[config.mk]
export PLATFORM = asap7
export DESIGN_NAME = mmio_uart_tx_flat
export DESIGN_NICKNAME = d
export VERILOG_FILES = /design/src/rtl/uart_pkg.sv /design/src/rtl/mmio_uart_tx_if.sv /design/src/rtl/sync_fifo.sv /design/src/rtl/mmio_uart_tx.sv /design/src/flat_wrapper.sv
export SDC_FILE = /design/constraint.sdc
export NUM_CORES = 1
export LEC_CHECK = 0
export ABC_AREA = 1
export BUFFER_PORTS_ARGS = -buffer_cell BUFx2_ASAP7_75t_R
export CORE_UTILIZATION = 50
export CORNER = TC
export DETAILED_ROUTE_END_ITERATION = 10
export PLACE_DENSITY = 0.76
export SETUP_SLACK_MARGIN = 20.0
export SLEW_MARGIN = 20
export SYNTH_ARGS = -nofsm -noshare
export SYNTH_HDL_FRONTEND = slang
export SYNTH_SLANG_ARGS = --single-unit
[constraint.sdc]
# times in ps, capacitances in fF
create_clock -name clk -period 350 [get_ports clk]
set_clock_uncertainty 10 [all_clocks]
set_input_delay 35 -clock clk [delete_from_list [all_inputs] [get_ports clk]]
set_output_delay 35 -clock clk [all_outputs]
set_load 1 [all_outputs]
[src/rtl/uart_pkg.sv]
// Shared types and constants for the memory-mapped UART transmitter.
package uart_pkg;

  // Transmitter FSM states.
  typedef enum logic [1:0] {
    IDLE  = 2'd0,
    START = 2'd1,
    DATA  = 2'd2,
    STOP  = 2'd3
  } uart_state_t;

  // Register word offsets from the base address.
  localparam int unsigned REG_DATA   = 0;
  localparam int unsigned REG_STATUS = 1;

  // STATUS register bit positions.
  localparam int unsigned STAT_BUSY   = 0;
  localparam int unsigned STAT_FULL   = 1;
  localparam int unsigned STAT_OVF    = 2;
  localparam int unsigned STAT_CNT_LO = 3;
  localparam int unsigned STAT_CNT_HI = 7;

endpackage

[src/rtl/mmio_uart_tx_if.sv]
// CPU data-memory bus as seen by the UART transmitter.
//
// Bus semantics: there is no valid/ready pair. The peripheral accepts every
// cycle. The address presented on a cycle is a read. When mem_we is also high
// in that cycle, it is a write as well. rd_data/rd_sel answer the address of
// the previous cycle. The CPU never stalls on this peripheral.
interface mmio_uart_tx_if;
  logic        mem_we;
  logic [14:0] mem_addr;
  logic [15:0] mem_in;
  logic [15:0] rd_data;
  logic        rd_sel;

  modport master (
    output mem_we, mem_addr, mem_in,
    input  rd_data, rd_sel
  );

  modport slave (
    input  mem_we, mem_addr, mem_in,
    output rd_data, rd_sel
  );
endinterface

[src/rtl/sync_fifo.sv]
// Single-clock FIFO with first-word-fall-through output.
// A push into a full FIFO is accepted only when a pop happens in the same cycle.
module sync_fifo #(
  parameter int WIDTH = 8,
  parameter int DEPTH = 16,
  localparam int AW = (DEPTH > 1) ? $clog2(DEPTH) : 1,
  localparam int CW = AW + 1
) (
  input  logic             clk,
  input  logic             rst,
  input  logic             push,
  input  logic             pop,
  input  logic [WIDTH-1:0] din,
  output logic [WIDTH-1:0] dout,
  output logic             full,
  output logic             empty,
  output logic [CW-1:0]    count
);

  logic [WIDTH-1:0] r_mem [DEPTH];
  logic [AW-1:0]    r_wr_ptr;
  logic [AW-1:0]    r_rd_ptr;
  logic [CW-1:0]    r_count;
  logic             w_do_push;
  logic             w_do_pop;

  assign full      = (r_count == CW'(DEPTH));
  assign empty     = (r_count == '0);
  assign count     = r_count;
  assign dout      = r_mem[r_rd_ptr];
  assign w_do_pop  = pop && !empty;
  assign w_do_push = push && (!full || w_do_pop);

  // Storage array: written on accepted pushes, no reset needed.
  always_ff @(posedge clk) begin
    if (w_do_push) begin
      r_mem[r_wr_ptr] <= din;
    end
  end

  // Pointer and occupancy bookkeeping.
  always_ff @(posedge clk or posedge rst) begin
    if (rst) begin
      r_wr_ptr <= '0;
      r_rd_ptr <= '0;
      r_count  <= '0;
    end else begin
      if (w_do_push) begin
        r_wr_ptr <= r_wr_ptr + AW'(1);
      end
      if (w_do_pop) begin
        r_rd_ptr <= r_rd_ptr + AW'(1);
      end
      case ({w_do_push, w_do_pop})
        2'b10:   r_count <= r_count + CW'(1);
        2'b01:   r_count <= r_count - CW'(1);
        default: r_count <= r_count;
      endcase
    end
  end

endmodule

[src/rtl/mmio_uart_tx.sv]
// Memory-mapped 8N1 UART transmitter: address decode, STATUS/read-data
// registers, byte FIFO and serialiser FSM.
module mmio_uart_tx
  import uart_pkg::*;
#(
  parameter logic [14:0] BASE_ADDR    = 15'h7FF0,
  parameter int          CLKS_PER_BIT = 16,
  parameter int          FIFO_DEPTH   = 16
) (
  input  logic         clk,
  input  logic         rst,
  mmio_uart_tx_if.slave bus,
  output logic         tx,
  output logic         tx_busy,
  output uart_state_t  dbg_state
);

  localparam int          BW          = (CLKS_PER_BIT > 1) ? $clog2(CLKS_PER_BIT) : 1;
  localparam logic [BW-1:0] BAUD_RELOAD = BW'(CLKS_PER_BIT - 1);
  localparam int          AW          = (FIFO_DEPTH > 1) ? $clog2(FIFO_DEPTH) : 1;
  localparam int          CW          = AW + 1;
  localparam logic [14:0] ADDR_DATA   = BASE_ADDR + 15'(REG_DATA);
  localparam logic [14:0] ADDR_STATUS = BASE_ADDR + 15'(REG_STATUS);

  uart_state_t   r_state;
  logic [BW-1:0] r_cnt;
  logic [7:0]    r_shift;
  logic [2:0]    r_bit_idx;
  logic          r_tx;
  logic          r_ovf;
  logic [15:0]   r_rd_data;
  logic          r_rd_sel;

  logic          w_hit_data;
  logic          w_hit_status;
  logic          w_push_req;
  logic          w_pop;
  logic          w_ovf_set;
  logic          w_ovf_clr;
  logic [7:0]    w_dout;
  logic          w_full;
  logic          w_empty;
  logic [CW-1:0] w_count;
  logic          w_busy;
  logic [15:0]   w_status;
  logic          w_unused_din;

  assign w_hit_data   = (bus.mem_addr == ADDR_DATA);
  assign w_hit_status = (bus.mem_addr == ADDR_STATUS);
  assign w_push_req   = bus.mem_we && w_hit_data;
  assign w_ovf_clr    = bus.mem_we && w_hit_status && bus.mem_in[STAT_OVF];
  // A full FIFO only drops the byte when nothing leaves it this cycle.
  assign w_ovf_set    = w_push_req && w_full && !w_pop;
  assign w_unused_din = ^bus.mem_in[15:8];

  // The FSM takes a byte when idle, or at the end of a stop bit for zero-gap framing.
  assign w_pop = !w_empty &&
                 ((r_state == IDLE) || ((r_state == STOP) && (r_cnt == '0)));

  assign w_busy      = !w_empty || (r_state != IDLE);
  assign tx_busy     = w_busy;
  assign tx          = r_tx;
  assign dbg_state   = r_state;
  assign bus.rd_data = r_rd_data;
  assign bus.rd_sel  = r_rd_sel;

  sync_fifo #(
    .WIDTH (8),
    .DEPTH (FIFO_DEPTH)
  ) u_fifo (
    .clk   (clk),
    .rst   (rst),
    .push  (w_push_req),
    .pop   (w_pop),
    .din   (bus.mem_in[7:0]),
    .dout  (w_dout),
    .full  (w_full),
    .empty (w_empty),
    .count (w_count)
  );

  // STATUS word assembled from the current (pre-edge) state.
  always_comb begin
    w_status                          = '0;
    w_status[STAT_BUSY]               = w_busy;
    w_status[STAT_FULL]               = w_full;
    w_status[STAT_OVF]                = r_ovf;
    w_status[STAT_CNT_HI:STAT_CNT_LO] = 5'(w_count);
  end

  // Sticky overflow flag; a new overflow beats a simultaneous clear.
  always_ff @(posedge clk or posedge rst) begin
    if (rst) begin
      r_ovf <= 1'b0;
    end else begin
      r_ovf <= w_ovf_set | (r_ovf & ~w_ovf_clr);
    end
  end

  // Registered read path, one cycle behind the address, aligned with RAM data.
  always_ff @(posedge clk or posedge rst) begin
    if (rst) begin
      r_rd_data <= '0;
      r_rd_sel  <= 1'b0;
    end else begin
      r_rd_sel  <= w_hit_data || w_hit_status;
      r_rd_data <= w_hit_status ? w_status : 16'h0000;
    end
  end

  // Serialiser: start bit, 8 data bits LSB first, stop bit; tx comes from a flop.
  always_ff @(posedge clk or posedge rst) begin
    if (rst) begin
      r_state   <= IDLE;
      r_cnt     <= '0;
      r_shift   <= '0;
      r_bit_idx <= '0;
      r_tx      <= 1'b1;
    end else begin
      case (r_state)
        IDLE: begin
          if (!w_empty) begin
            r_shift <= w_dout;
            r_cnt   <= BAUD_RELOAD;
            r_tx    <= 1'b0;
            r_state <= START;
          end
        end
        START: begin
          if (r_cnt == '0) begin
            r_cnt     <= BAUD_RELOAD;
            r_bit_idx <= '0;
            r_tx      <= r_shift[0];
            r_state   <= DATA;
          end else begin
            r_cnt <= r_cnt - BW'(1);
          end
        end
        DATA: begin
          if (r_cnt == '0) begin
            r_cnt     <= BAUD_RELOAD;
            r_shift   <= {1'b0, r_shift[7:1]};
            r_bit_idx <= r_bit_idx + 3'd1;
            if (r_bit_idx == 3'd7) begin
              r_tx    <= 1'b1;
              r_state <= STOP;
            end else begin
              r_tx <= r_shift[1];
            end
          end else begin
            r_cnt <= r_cnt - BW'(1);
          end
        end
        STOP: begin
          if (r_cnt == '0) begin
            if (!w_empty) begin
              r_shift <= w_dout;
              r_cnt   <= BAUD_RELOAD;
              r_tx    <= 1'b0;
              r_state <= START;
            end else begin
              r_state <= IDLE;
            end
          end else begin
            r_cnt <= r_cnt - BW'(1);
          end
        end
        default: begin
          r_state <= IDLE;
          r_tx    <= 1'b1;
        end
      endcase
    end
  end

endmodule

[src/flat_wrapper.sv]
// flat-port wrapper written by rule: the top's interface ports become plain ports
module mmio_uart_tx_flat import uart_pkg::*;
#(
  parameter logic [14:0] BASE_ADDR    = 15'h7FF0,
  parameter int          CLKS_PER_BIT = 16,
  parameter int          FIFO_DEPTH   = 16
)
  (clk, rst, tx, tx_busy, dbg_state, bus_mem_we, bus_mem_addr, bus_mem_in, bus_rd_data, bus_rd_sel);
  mmio_uart_tx_if bus_i ();
  input  logic clk;
  input  logic rst;
  output logic tx;
  output logic tx_busy;
  output uart_state_t dbg_state;
  input wire logic [$bits(bus_i.mem_we)-1:0] bus_mem_we;
  input wire logic [$bits(bus_i.mem_addr)-1:0] bus_mem_addr;
  input wire logic [$bits(bus_i.mem_in)-1:0] bus_mem_in;
  output wire logic [$bits(bus_i.rd_data)-1:0] bus_rd_data;
  output wire logic [$bits(bus_i.rd_sel)-1:0] bus_rd_sel;
  assign bus_i.mem_we = bus_mem_we;
  assign bus_i.mem_addr = bus_mem_addr;
  assign bus_i.mem_in = bus_mem_in;
  assign bus_rd_data = bus_i.rd_data;
  assign bus_rd_sel = bus_i.rd_sel;
  mmio_uart_tx #(.BASE_ADDR(BASE_ADDR), .CLKS_PER_BIT(CLKS_PER_BIT), .FIFO_DEPTH(FIFO_DEPTH)) u_core (.clk(clk), .rst(rst), .bus(bus_i), .tx(tx), .tx_busy(tx_busy), .dbg_state(dbg_state));
endmodule
==> results of run 1 <==
-- flip-flops by register name, indices dropped and copies added (netlist names) --
register	cells
u_core.bus.rd_sel	1
u_core.u_fifo.r_wr_ptr	4
u_core.u_fifo.r_mem	128
u_core.bus.rd_data	8
u_core.tx	1
u_core.r_bit_idx	3
u_core.r_shift	8
u_core.dbg_state	2
u_core.u_fifo.count	5
u_core.u_fifo.r_rd_ptr	4
u_core.r_ovf	1
u_core.r_cnt	4
-- repair_timing --
item / CTS / global route
cloned: 6 / 6
setup endpoints to repair: 133 / 139
setup buffers: 11 / 25
gates resized for setup: 46 / 49
pin swaps: 11 / 21
hold endpoints to repair: 19 / 0
hold buffers: 13 / 0
-- logic make-up (layout without fill, tap and decap cells) --
group,count (synthesis),after routing,synth area share
flip-flops,169,169,0.324
other,2,49,0.000535
adder cells (fa/ha/maj),2,2,0.00250
buffers and inverters,276,402,0.106
AO/OA/AOI/OAI,347,347,0.242
AND/OR/NAND/NOR,308,309,0.317
XOR/XNOR,8,8,0.00785
-- stage by stage --
step           instance area, µm²  setup WS (ps)
2_1_floorplan                 166          -39.4
3_3_place_gp                  172          -8.96
3_5_place_dp                  172          -8.94
4_1_cts                       183         -0.969
5_1_grt                       189          -21.6
6_report                      189          -12.5
-- placed cells by master (no fill, tap or decap), drive strengths merged --
cell	instances
NAND2	124
OAI22	2
AO21	60
AOI21	25
NAND3	105
AOI22	6
AO22	7
TIEHI	41
CKINVDC	7
OAI21	205
AND3	14
NOR3	2
OR2	1
TIELO	8
XOR2	8
BUF	194
AOI221	8
AND2	15
FA	2
INV	201
DFFASRHQN	41
AO32	2
OR3	5
AO221	7
NOR2	38
OR4	5
DFFHQN	128
OA21	24
OA211	1
-- worst register-to-register path, stage delays in order, from the launching register on --
cell and delay, ps:
DFFASRHQNx1 80, NAND2x1 32, AND2x4 28, BUFx6f 20
INVx5 7, OAI21x1 30, NAND3x2 19, NOR2x2 27
BUFx6f 30, BUFx16f 24, BUFx6f 20, NAND3x2 10
NAND2x2 14
-- where the power goes --
group | switching, mW | internal, mW
clock | 0.273 | 0.259
sequential | 0.00490 | 0.528
combinational | 0.0394 | 0.0149
-- cell type report --
cell class | instances | area share
clock buffer | 18 | 0.0201
tie | 49 | 0.0113
multi-input combinational | 666 | 0.500
inverter | 194 | 0.0462
tap | 132 | 0.0204
clock inverter | 14 | 0.0163
sequential | 169 | 0.280
timing repair buffer | 176 | 0.106
-- routing by layer --
| metal | wire length, µm | track usage | vias to the layer above |
|---|---|---|---|
| M6 | 0 | 0 | 0 |
| M2 | 1180 | 0.235 | 5686 |
| M4 | 321 | 0.0205 | 43 |
| M5 | 48 | 0.0152 | 0 |
| M3 | 1730 | 0.209 | 568 |
| M1 | - | - | 3785 |
| M7 | 0 | 0 | - |
-- final timing paths --
path                                          start                         to  cells past startpoint
worst max register to register  u_core.dbg_state[1]  u_core.u_fifo.r_mem[7][7]                     12
worst min register to register  u_core.r_bit_idx[2]        u_core.r_bit_idx[2]                      1
max in group asynchronous                       rst          u_core.r_shift[7]                      7
min in group asynchronous                       rst                  u_core.tx                      6
worst min-delay path               bus_mem_addr[11]      u_core.bus.rd_data[2]                      6
worst max-delay path            u_core.dbg_state[1]  u_core.u_fifo.r_mem[7][7]                     12
==> out/qor.tcl, run 1 <==
set qor(crit_fanout) 6
set qor(fillCellCount) 1386
set qor(cpMostUsedCell) {BUFx6f}
set qor(crit_chain) {NAND2x1 -> AND2x4 -> BUFx6f -> INVx5 -> OAI21x1 -> NAND3x2 -> NOR2x2 -> BUFx6f -> BUFx16f -> BUFx6f -> NAND3x2 -> NAND2x2}
set qor(grt_setup_unrepaired) {yes}
set qor(i_o_pin_cnt) 55
set qor(power.density_cell_area_nw_per_um2) 5920
set qor(clock_latency_ps) 88
set qor(drt-wirelength-per-cell_um) 2.31
set qor(critical_path_class) {reg -> reg}
set qor(fin_util) 0.588
set qor(finish.net_count) 1309
set qor(areaGrowthSynthToFinish_pct) 15.7
set qor(cts_made_buffers) 17
set qor(grt-ovfl-total) 0
set qor(outcome) {complete, but fails checks}
set qor(startpoint_type) {register}
set qor(path_delay_family) {simple AND/OR/NAND/NOR gates}
set qor(dpl.hpwl_um) 2180
set qor(grt_first_pass_wirelength_um) 5050
set qor(fp.dieW_um) 20.1
set qor(setup.worst_path.end_class) {register}
set qor(final_layout_size_suffix_gt1_frac) 0.362
set qor(detail_route.iter0.violations) 158
set qor(setup_tns_ps) -249
set qor(initial_core_util) 0.508
set qor(ir_drop_mv) 3.56
set qor(hold_path.class) {in -> reg}
set qor(seq_area_um2) 52.9
set qor(worst-slew-pin-transition_ps) 186
set qor(via_per_inst) 7.11
set qor(cp.arrival_ps) 425
set qor(ys_dominant_reg_cell) {DFFHQNx1}
set qor(time_the_worst_path_needs_with_i_o_delays_and_setup_ps) 362
set qor(finalPower_mw) 1.12
set qor(slew_viol_final) 0
set qor(clock_tree.htree_level_count) 4
set qor(placement.io_buffers) 38
set qor(gpl.final_weighted_congestion) 0.565
set qor(antenna_cells) 0
set qor(numClockSinks) 169
set qor(timing.critical_path.slowest_cell_delay_ps) 80
set qor(syn_area_per_cell_um2) 0.147
set qor(clock_path_buffers) 2
set qor(grt_max_degree) 33
set qor(critical_path.slowest_cell) {DFFASRHQNx1}
set qor(drt_pre_antenna_iters) 4
set qor(ys_warn_count) 1
set qor(cts.reportedPaths.clkPinSlew_ps) 18
set qor(routed_wl_um) 3270
set qor(worst_slew_margin_rel) 0.420
set qor(r2r_slack_ps) -12
set qor(grt_util_all_layers) 0.0991
set qor(period_share) 1.04
set qor(cts_root_buf) {BUFx4}
set qor(post-route-worst-setup-slack_ps) -12.5
set qor(synth.ff_latch_count) 169
set qor(netlist-cell-type-count) 42
set qor(ys_async_sr_fraction) 0.243
set qor(final-setup-viol-count) 54
set qor(violations) {negative setup slack}
set qor(synthDominantCellAreaShare) 0.228
set qor(synthCells) 1112
set qor(placement_rows) 66
set qor(mappedNetlistArea_um2) 163
set qor(cap_viol_max_count) 0
set qor(final.hold.worst_slack_ps) 11.2
set qor(drc) 0
set qor(synth.largest_area_cell) {DFFHQNx1}
set qor(via_total_after_detailed_routing) 10100
set qor(proportion_of_synthesized_chip_area_in_sequential_cells) 0.324
set qor(area_taken_by_multi_input_logic_gates_um2) 94.4
set qor(first_global_vias) 9350
set qor(core_um2) 321
set qor(fp.dieArea_um2) 403
set qor(timing.critical_path.buf_inv) 5
set qor(tritoncts) {built}
set qor(timing.final.hold_violations) 0
set qor(cp.required_ps) 412
set qor(cellLeakagePower_nw) 197
set qor(die_y_um) 20.1
set qor(ant_nets) 0
set qor(synth.most_common_cell) {OAI21x1}
set qor(dpl.cell_count) 1325
set qor(post_layout_nonfiller_instances) 1418
set qor(ys_top_cells_by_count) {OAI21x1 (205), INVx1 (188), DFFHQNx1 (128)}
set qor(max_freq_ghz) 2.76
set qor(synth.area.top_cells) {DFFHQNx1 (23%), NAND3x2 (15%), OAI21x1 (15%)}
No activity file was read; power rests on OpenSTA's default activity.
==> run 2, diff against run 1 <==
- BUFFER_PORTS_ARGS: -buffer_cell BUFx2_ASAP7_75t_R -> -buffer_cell BUFx4_ASAP7_75t_R
- CORE_UTILIZATION: 50 -> 30
- PLACE_DENSITY: 0.76 -> 0.53
==> run 2 against run 1 <==
  * Non-clock buffer count is 5 lower
  * Largest cell class unchanged
  * Clock-buffer cell count grew 7
  * The run now ends clean
  * Maximum frequency up 4.0%
  * Setup slack better by 14 ps
  * Critical endpoint is now u_core.u_fifo.r_mem[12][6]
  * Design area grew 0.46%
  * Sequential share of layout area is 0.13 points lower
  * Flip-flop and latch count did not move
==> out/qor.tcl, run 2 (synthesized netlist as in run 1, its figures left out) <==
set qor(crit_fanout) 8 ;# +2
set qor(cp.required_ps) 406 ;# -6 ps
set qor(max_freq_ghz) 2.87 ;# +4.0%
set qor(hold_path.class) {in -> reg}
set qor(grt_util_all_layers) 0.0688 ;# -0.0303
set qor(worst-slew-pin-transition_ps) 189 ;# +3.44 ps
set qor(globalRoutem4Util) 0.0172 ;# -0.00328
set qor(min_from) {bus_mem_in[7]}
set qor(clock_tree.htree_level_count) 4 ;# unchanged
set qor(worst_reg2reg_startpoint) {u_core.dbg_state[1]}
set qor(cp.arrival_ps) 405 ;# -20 ps
set qor(dpl.hpwl_um) 2380 ;# +9.3%
set qor(placement.io_buffers) 38 ;# unchanged
set qor(grt_setup_unrepaired) {yes}
set qor(grt_max_degree) 28 ;# -15%
set qor(finish.net_count) 1304 ;# -0.38%
set qor(antenna_cells) 0 ;# unchanged
set qor(grt_first_pass_wirelength_um) 5380 ;# +6.5%
set qor(power.density_cell_area_nw_per_um2) 6800 ;# +15%
set qor(first_global_vias) 9351 ;# +0.011%
set qor(ant_nets) 0 ;# unchanged
set qor(final.hold.worst_slack_ps) 5.82 ;# -5.42 ps
set qor(worst-r2r-cell-count) 10 ;# -2
set qor(fillCellCount) 2460 ;# +77%
set qor(mostFrequentLayoutCell) {OAI21x1}
set qor(startpoint_type) {register}
set qor(registers.top_by_ff_count) {u_core.u_fifo.r_mem}
set qor(slew_viol_final) 0 ;# unchanged
set qor(grt_use_m2) 0.168 ;# -0.0663
set qor(layout_common_cells) {OAI21x1 (205), INVx1 (184), DFFHQNx1 (128), NAND2x2 (92), NAND3x2 (90)}
set qor(r2r_slack_ps) 1 ;# +14 ps
set qor(drc) 0 ;# unchanged
set qor(via_total_after_detailed_routing) 9994 ;# -0.87%
set qor(areaGrowthSynthToFinish_pct) 16.2
set qor(grt-ovfl-total) 0 ;# unchanged
set qor(worstSetupPathDepth) 10 ;# -2
set qor(finalPower_mw) 1.29 ;# +15%
set qor(critical_path_class) {reg -> reg}
set qor(drt-wirelength-per-cell_um) 2.43 ;# +5.4%
set qor(timing.critical_path.buf_inv) 3 ;# -2
set qor(worstReg2RegEnd) {u_core.u_fifo.r_mem[12][6]}
set qor(i_o_pin_cnt) 55 ;# unchanged
set qor(worstHoldEndpoint) {u_core.u_fifo.r_mem[9][7]}
set qor(critical_path.slowest_cell) {DFFASRHQNx1}
set qor(globalRoute.busiestLayer) {M2}
set qor(tritoncts) {built}
set qor(final-setup-viol-count) 0 ;# -100%
set qor(crit_chain) {NAND2x1 -> AND2x4 -> INVx4 -> OAI21x1 -> NAND3x2 -> BUFx6f -> NOR2x2 -> BUFx16f -> NAND3x2 -> NAND2x2}
set qor(post_layout_nonfiller_instances) 1452 ;# +2.4%
set qor(detailedPlace.worstSlack_ps) -10.3 ;# -1.38 ps
set qor(drt_pre_antenna_iters) 4 ;# unchanged
set qor(path_delay_family) {simple AND/OR/NAND/NOR gates}
set qor(detail_route.iter0.violations) 138 ;# -13%
set qor(area_taken_by_multi_input_logic_gates_um2) 94.1 ;# -0.40%
set qor(grt_util_m3) 0.137 ;# -0.0718
set qor(cts_made_buffers) 17 ;# unchanged
set qor(seq_area_um2) 52.9 ;# unchanged
set qor(ir_drop_mv) 4.00 ;# +12%
set qor(period_share) 0.996 ;# -0.0397
set qor(cellLeakagePower_nw) 197 ;# about the same
set qor(initial_core_util) 0.302 ;# -0.206
set qor(via_per_inst) 6.88 ;# -3.2%
set qor(setup.worst_path.end_class) {register}
set qor(dpl.cell_count) 1380 ;# +4.2%
set qor(holdPathStages) 3 ;# -3
set qor(final_layout_size_suffix_gt1_frac) 0.353 ;# -0.00846
set qor(fp.dieArea_um2) 642 ;# +59%
set qor(core_um2) 540 ;# +68%
set qor(numClockSinks) 169 ;# unchanged
set qor(place_area_um2) 176 ;# +2.3%
set qor(timing.final.hold_violations) 0 ;# unchanged
set qor(clock_latency_ps) 84 ;# -5 ps
set qor(finalInstanceArea_um2) 190 ;# +0.46%
set qor(largest_reg_flops) 128 ;# unchanged
set qor(gpl.final_weighted_congestion) 0.558 ;# -1.2%
set qor(worst_slew_margin_rel) 0.409 ;# -0.0107
set qor(outcome) {complete, no violations}
set qor(cts.reportedPaths.clkPinSlew_ps) 15 ;# -3 ps
set qor(cap_viol_max_count) 0 ;# unchanged
set qor(cts_root_buf) {BUFx8}
set qor(post-route-worst-setup-slack_ps) 1.43 ;# +13.9 ps
set qor(clock_path_buffers) 2 ;# unchanged
set qor(timing.critical_path.slowest_cell_delay_ps) 78 ;# -2 ps
set qor(time_the_worst_path_needs_with_i_o_delays_and_setup_ps) 349 ;# -13.9 ps
set qor(routed_wl_um) 3530 ;# +7.9%
set qor(cpMostUsedCell) {NAND3x2}
set qor(fp.dieW_um) 25.3 ;# +26%
set qor(die_y_um) 25.3 ;# +26%
set qor(placement_rows) 86 ;# +30%
[run 2: changes by cell type in the layout (fill, tap and decap cells not counted), sizes merged]
cell     delta
INV         -1
BUF         +2
CKINVDC     -7
[run 2: where the power goes]
group / leakage (nW) / internal (mW) / switching (mW) / total, mW
logic: 151 / 0.0173 / 0.0388 / 0.0562
registers: 34.5 / 0.533 / 0.00502 / 0.538
clock network: 11.8 / 0.439 / 0.258 / 0.697
total: 197 / 0.989 / 0.302 / 1.29
[run 2: worst max path at each step]
stage | start | endpoint | slack, ps
finish | u_core.dbg_state[1] | u_core.u_fifo.r_mem[12][6] | 1
global placement | u_core.r_cnt[1] | u_core.u_fifo.count[3] | -11
detailed placement | u_core.r_cnt[1] | u_core.u_fifo.count[3] | -10
global route | u_core.r_cnt[1] | u_core.u_fifo.count[3] | -11
floorplan | u_core.r_cnt[1] | u_core.u_fifo.count[3] | -39
CTS | u_core.r_cnt[0] | u_core.u_fifo.r_mem[9][6] | 3
[run 2: area by class of cell]
cell class | instances | share of cell area
clock buffer | 25 | 0.0376
multi-input combinational | 666 | 0.495
clock inverter | 6 | 0.00276
tap | 172 | 0.0264
timing repair buffer | 171 | 0.102
tie | 49 | 0.0113
inverter | 194 | 0.0458
sequential | 169 | 0.278
[run 2: stage by stage]
step	utilization	TNS, ps
floorplan	-	-433
detailed placement	0.326	-10.3
global placement	0.326	-11.2
global route	0.351	-507
CTS	0.348	0
finish	0.351	0
[run 2: what timing repair did]
item	CTS	global route
resized for setup	29	19
setup buffers	16	10
hold endpoints to repair	32	0
cloned	6	3
setup endpoints to repair	126	138
hold buffers	6	0
pin swaps	44	53
[run 2: tightest hold or removal path, stage by stage]
cell     delay, ps
BUFx4           40
NAND3x2         28
NAND2x2          8
[run 2: metal layers]
layer | wire length (µm) | vias to the layer above
M1 | - | 3782
M3 | 1770 | 337
M6 | 0 | 0
M7 | 0 | -
M4 | 180 | 39
M2 | 1540 | 5833
M5 | 45 | 3
==> run 3, diff against run 2 <==
- CORE_ASPECT_RATIO: default -> 0.5
- SYNTH_HIERARCHICAL: default -> 1
- SYNTH_MINIMUM_KEEP_SIZE: default -> 0
==> run 3 against run 2 <==
  * The run now ends with negative setup slack unresolved
  * Sequential power is 3% lower
  * Global-route usage about the same
  * Critical path depth is 7 higher
  * Clock-buffer cell count is 2 lower
  * Design area is 6.3% lower
  * Setup slack lost 28 ps
  * Sequential share of layout area up 1.9 points
  * First-iteration DRC count decreased by 8.7%
  * Critical endpoint is now u_core/u_fifo/count[4]
==> out/qor.tcl, run 3 <==
set qor(fp.dieW_um) 32.2 ;# +27%
set qor(synth.largest_area_cell) {DFFHQNx1}
set qor(worst-slew-pin-transition_ps) 182 ;# -7.47 ps
set qor(hold_path.class) {in -> reg}
set qor(timing.final.hold_violations) 0 ;# unchanged
set qor(cp.required_ps) 399 ;# -7 ps
set qor(die_y_um) 17.1 ;# -33%
set qor(areaGrowthSynthToFinish_pct) 30.2
set qor(initial_core_util) 0.305 ;# +0.00299
set qor(outcome) {complete, but fails checks}
set qor(post-route-worst-setup-slack_ps) -26.7 ;# -28.2 ps
set qor(largest_reg_flops) 128 ;# unchanged
set qor(netlist-cell-type-count) 34 ;# -19%
set qor(cellLeakagePower_nw) 213 ;# +7.9%
set qor(startpoint_type) {register}
set qor(clock_tree.htree_level_count) 4 ;# unchanged
set qor(gpl.final_weighted_congestion) 0.533 ;# -4.5%
set qor(cts_made_buffers) 17 ;# unchanged
set qor(core_um2) 447 ;# -17%
set qor(grt_setup_unrepaired) {yes}
set qor(synthDominantCellAreaShare) 0.273 ;# +0.0448
set qor(grt_first_pass_wirelength_um) 4680 ;# -13%
set qor(finish.net_count) 1360 ;# +4.3%
set qor(synth.most_common_cell) {INVx1}
set qor(antenna_cells) 0 ;# unchanged
set qor(placement_rows) 55 ;# -36%
set qor(place_area_um2) 151 ;# -14%
set qor(cp.arrival_ps) 426 ;# +21 ps
set qor(final-setup-viol-count) 135 ;# +135
set qor(finalPower_mw) 1.29 ;# +0.21%
set qor(crit_fanout) 2 ;# -6
set qor(slew_viol_final) 0 ;# unchanged
set qor(fillCellCount) 2091 ;# -15%
set qor(tritoncts) {built}
set qor(clock_latency_ps) 81 ;# -3 ps
set qor(ys_top_cells_by_count) {INVx1 (183), NAND2x1 (152), OAI21x1 (149)}
set qor(dpl.hpwl_um) 1980 ;# -17%
set qor(synthCells) 1077 ;# -3.1%
set qor(ys_async_sr_fraction) 0.243 ;# unchanged
set qor(detailedPlace.worstSlack_ps) -36.2 ;# -25.9 ps
set qor(synth.ff_latch_count) 169 ;# unchanged
set qor(drt_pre_antenna_iters) 4 ;# unchanged
set qor(worst_slew_margin_rel) 0.433 ;# +0.0234
set qor(period_share) 1.08 ;# +0.0804
set qor(i_o_pin_cnt) 55 ;# unchanged
set qor(syn_area_per_cell_um2) 0.127 ;# -14%
set qor(post_layout_nonfiller_instances) 1475 ;# +1.6%
set qor(time_the_worst_path_needs_with_i_o_delays_and_setup_ps) 377 ;# +28.2 ps
set qor(dpl.cell_count) 1347 ;# -2.4%
set qor(power.density_cell_area_nw_per_um2) 7270 ;# +7.0%
set qor(via_per_inst) 6.50 ;# -5.5%
set qor(cts_root_buf) {BUFx8}
set qor(grt-ovfl-total) 0 ;# unchanged
set qor(violations) {negative setup slack}
set qor(ys_warn_count) 34 ;# +33
set qor(ant_nets) 0 ;# unchanged
set qor(fin_util) 0.397 ;# +0.0461
set qor(first_global_vias) 9021 ;# -3.5%
set qor(grt_util_all_layers) 0.0688 ;# about the same
set qor(max_freq_ghz) 2.65 ;# -7.5%
set qor(drc) 0 ;# unchanged
set qor(synth.area.top_cells) {DFFHQNx1 (27%), OAI21x1 (13%), DFFASRHQNx1 (11%)}
set qor(clock_path_buffers) 2 ;# unchanged
set qor(via_total_after_detailed_routing) 9594 ;# -4.0%
set qor(drt-wirelength-per-cell_um) 2.11 ;# -13%
set qor(placement.io_buffers) 38 ;# unchanged
set qor(cts.reportedPaths.clkPinSlew_ps) 14 ;# about the same
set qor(grt_max_degree) 35 ;# +25%
set qor(ir_drop_mv) 3.92 ;# -2.0%
set qor(numClockSinks) 169 ;# unchanged
set qor(critical_path_class) {reg -> reg}
set qor(proportion_of_synthesized_chip_area_in_sequential_cells) 0.387 ;# +0.0634
set qor(layout_common_cells) {INVx1 (178), OAI21x1 (149), AO21x1 (148), DFFHQNx1 (128), BUFx3 (117)}
set qor(finalInstanceArea_um2) 178 ;# -6.3%
set qor(final_layout_size_suffix_gt1_frac) 0.343 ;# -0.0106
set qor(fp.dieArea_um2) 550 ;# -14%
set qor(mostFrequentLayoutCell) {INVx1}
set qor(mappedNetlistArea_um2) 137 ;# -16%
set qor(routed_wl_um) 3110 ;# -12%
set qor(detail_route.iter0.violations) 126 ;# -8.7%
set qor(cap_viol_max_count) 0 ;# unchanged
set qor(registers.top_by_ff_count) {u_core/u_fifo/r_mem}
set qor(setup.worst_path.end_class) {register}
set qor(ys_dominant_reg_cell) {DFFHQNx1}
## run 3: repair_timing
item                                   4_1_cts  5_1_grt
gates resized for setup                    130       27
hold buffers                                 9        0
pin swaps                                   39       35
endpoints found under the hold margin       31        0
setup buffers                               50       17
gates cloned                                15        5
setup endpoints to repair                  129      147
## run 3: power by group
| group | internal (mW) | switching, mW | total (mW) |
|---|---|---|---|
| registers | 0.520 | 0.0000202 | 0.520 |
| logic | 0.0130 | 0.0247 | 0.0379 |
| clock network | 0.462 | 0.274 | 0.736 |
## run 3: logic make-up after synthesis
family,count (synthesis),share of synthesized area
buf+inv,255,0.109
flops,169,0.387
simple gates,292,0.225
other cells,3,0.000960
fa+ha+maj,2,0.00299
xor+xnor,10,0.0117
compound gates,346,0.262
## run 3: through the flow
step / hold WS (ps) / setup TNS [ps]
floorplan: 30.6 / -1234
global placement: 53.8 / -786
detailed placement: 54.4 / -1112
CTS: 3.61 / -328
global route: 5.06 / -3531
finish: 6.88 / -2128
## run 3: worst max-delay path: stages, from the launching register on
cell	delay [ps]
DFFASRHQNx1	68
NAND2x2	24
NOR2x2	15
AND2x4	23
INVx4	7
AND2x4	20
INVx4	7
AOI21x1	19
NAND2x2	13
INVx2	11
FAx1	16
INVx1	22
BUFx3	22
AND3x1	27
AOI21x1	14
INVx1	13
AOI21x1	11
NOR2x1	11
## run 3: worst paths after layout
path                                            from                        end  slack, ps  cells past startpoint
setup / recovery              u_core/u_fifo/count[2]     u_core/u_fifo/count[4]        -27                     17
hold / removal                         bus_mem_in[3]  u_core/u_fifo/r_mem[0][3]          7                      3
setup reg to reg              u_core/u_fifo/count[2]     u_core/u_fifo/count[4]        -27                     17
hold reg to reg            u_core/u_fifo/r_mem[7][3]  u_core/u_fifo/r_mem[7][3]         52                      2
max in group asynchronous                        rst          u_core/r_shift[6]        217                      5
min in group asynchronous                        rst     u_core/u_fifo/count[3]         15                      4
## run 3: metal layers
metal | share of wire | track usage | wire, µm
M7 | 0 | 0 | 0
M6 | 0 | 0 | 0
M5 | 0.018 | 0.0138 | 55
M4 | 0.074 | 0.0178 | 231
M3 | 0.48 | 0.138 | 1500
M2 | 0.43 | 0.164 | 1320
## run 3: area by class of cell
cell class / count / area (µm²) / area share
Inverter: 189 / 8.59 / 0.0483
Timing Repair Buffer: 239 / 26.5 / 0.149
Tap cell: 138 / 4.02 / 0.0226
Clock buffer: 23 / 7.25 / 0.0407
Tie cell: 49 / 2.14 / 0.0121
Multi-Input combinational cell: 659 / 74.9 / 0.421
Sequential cell: 169 / 52.9 / 0.297
Clock inverter: 9 / 1.57 / 0.00885
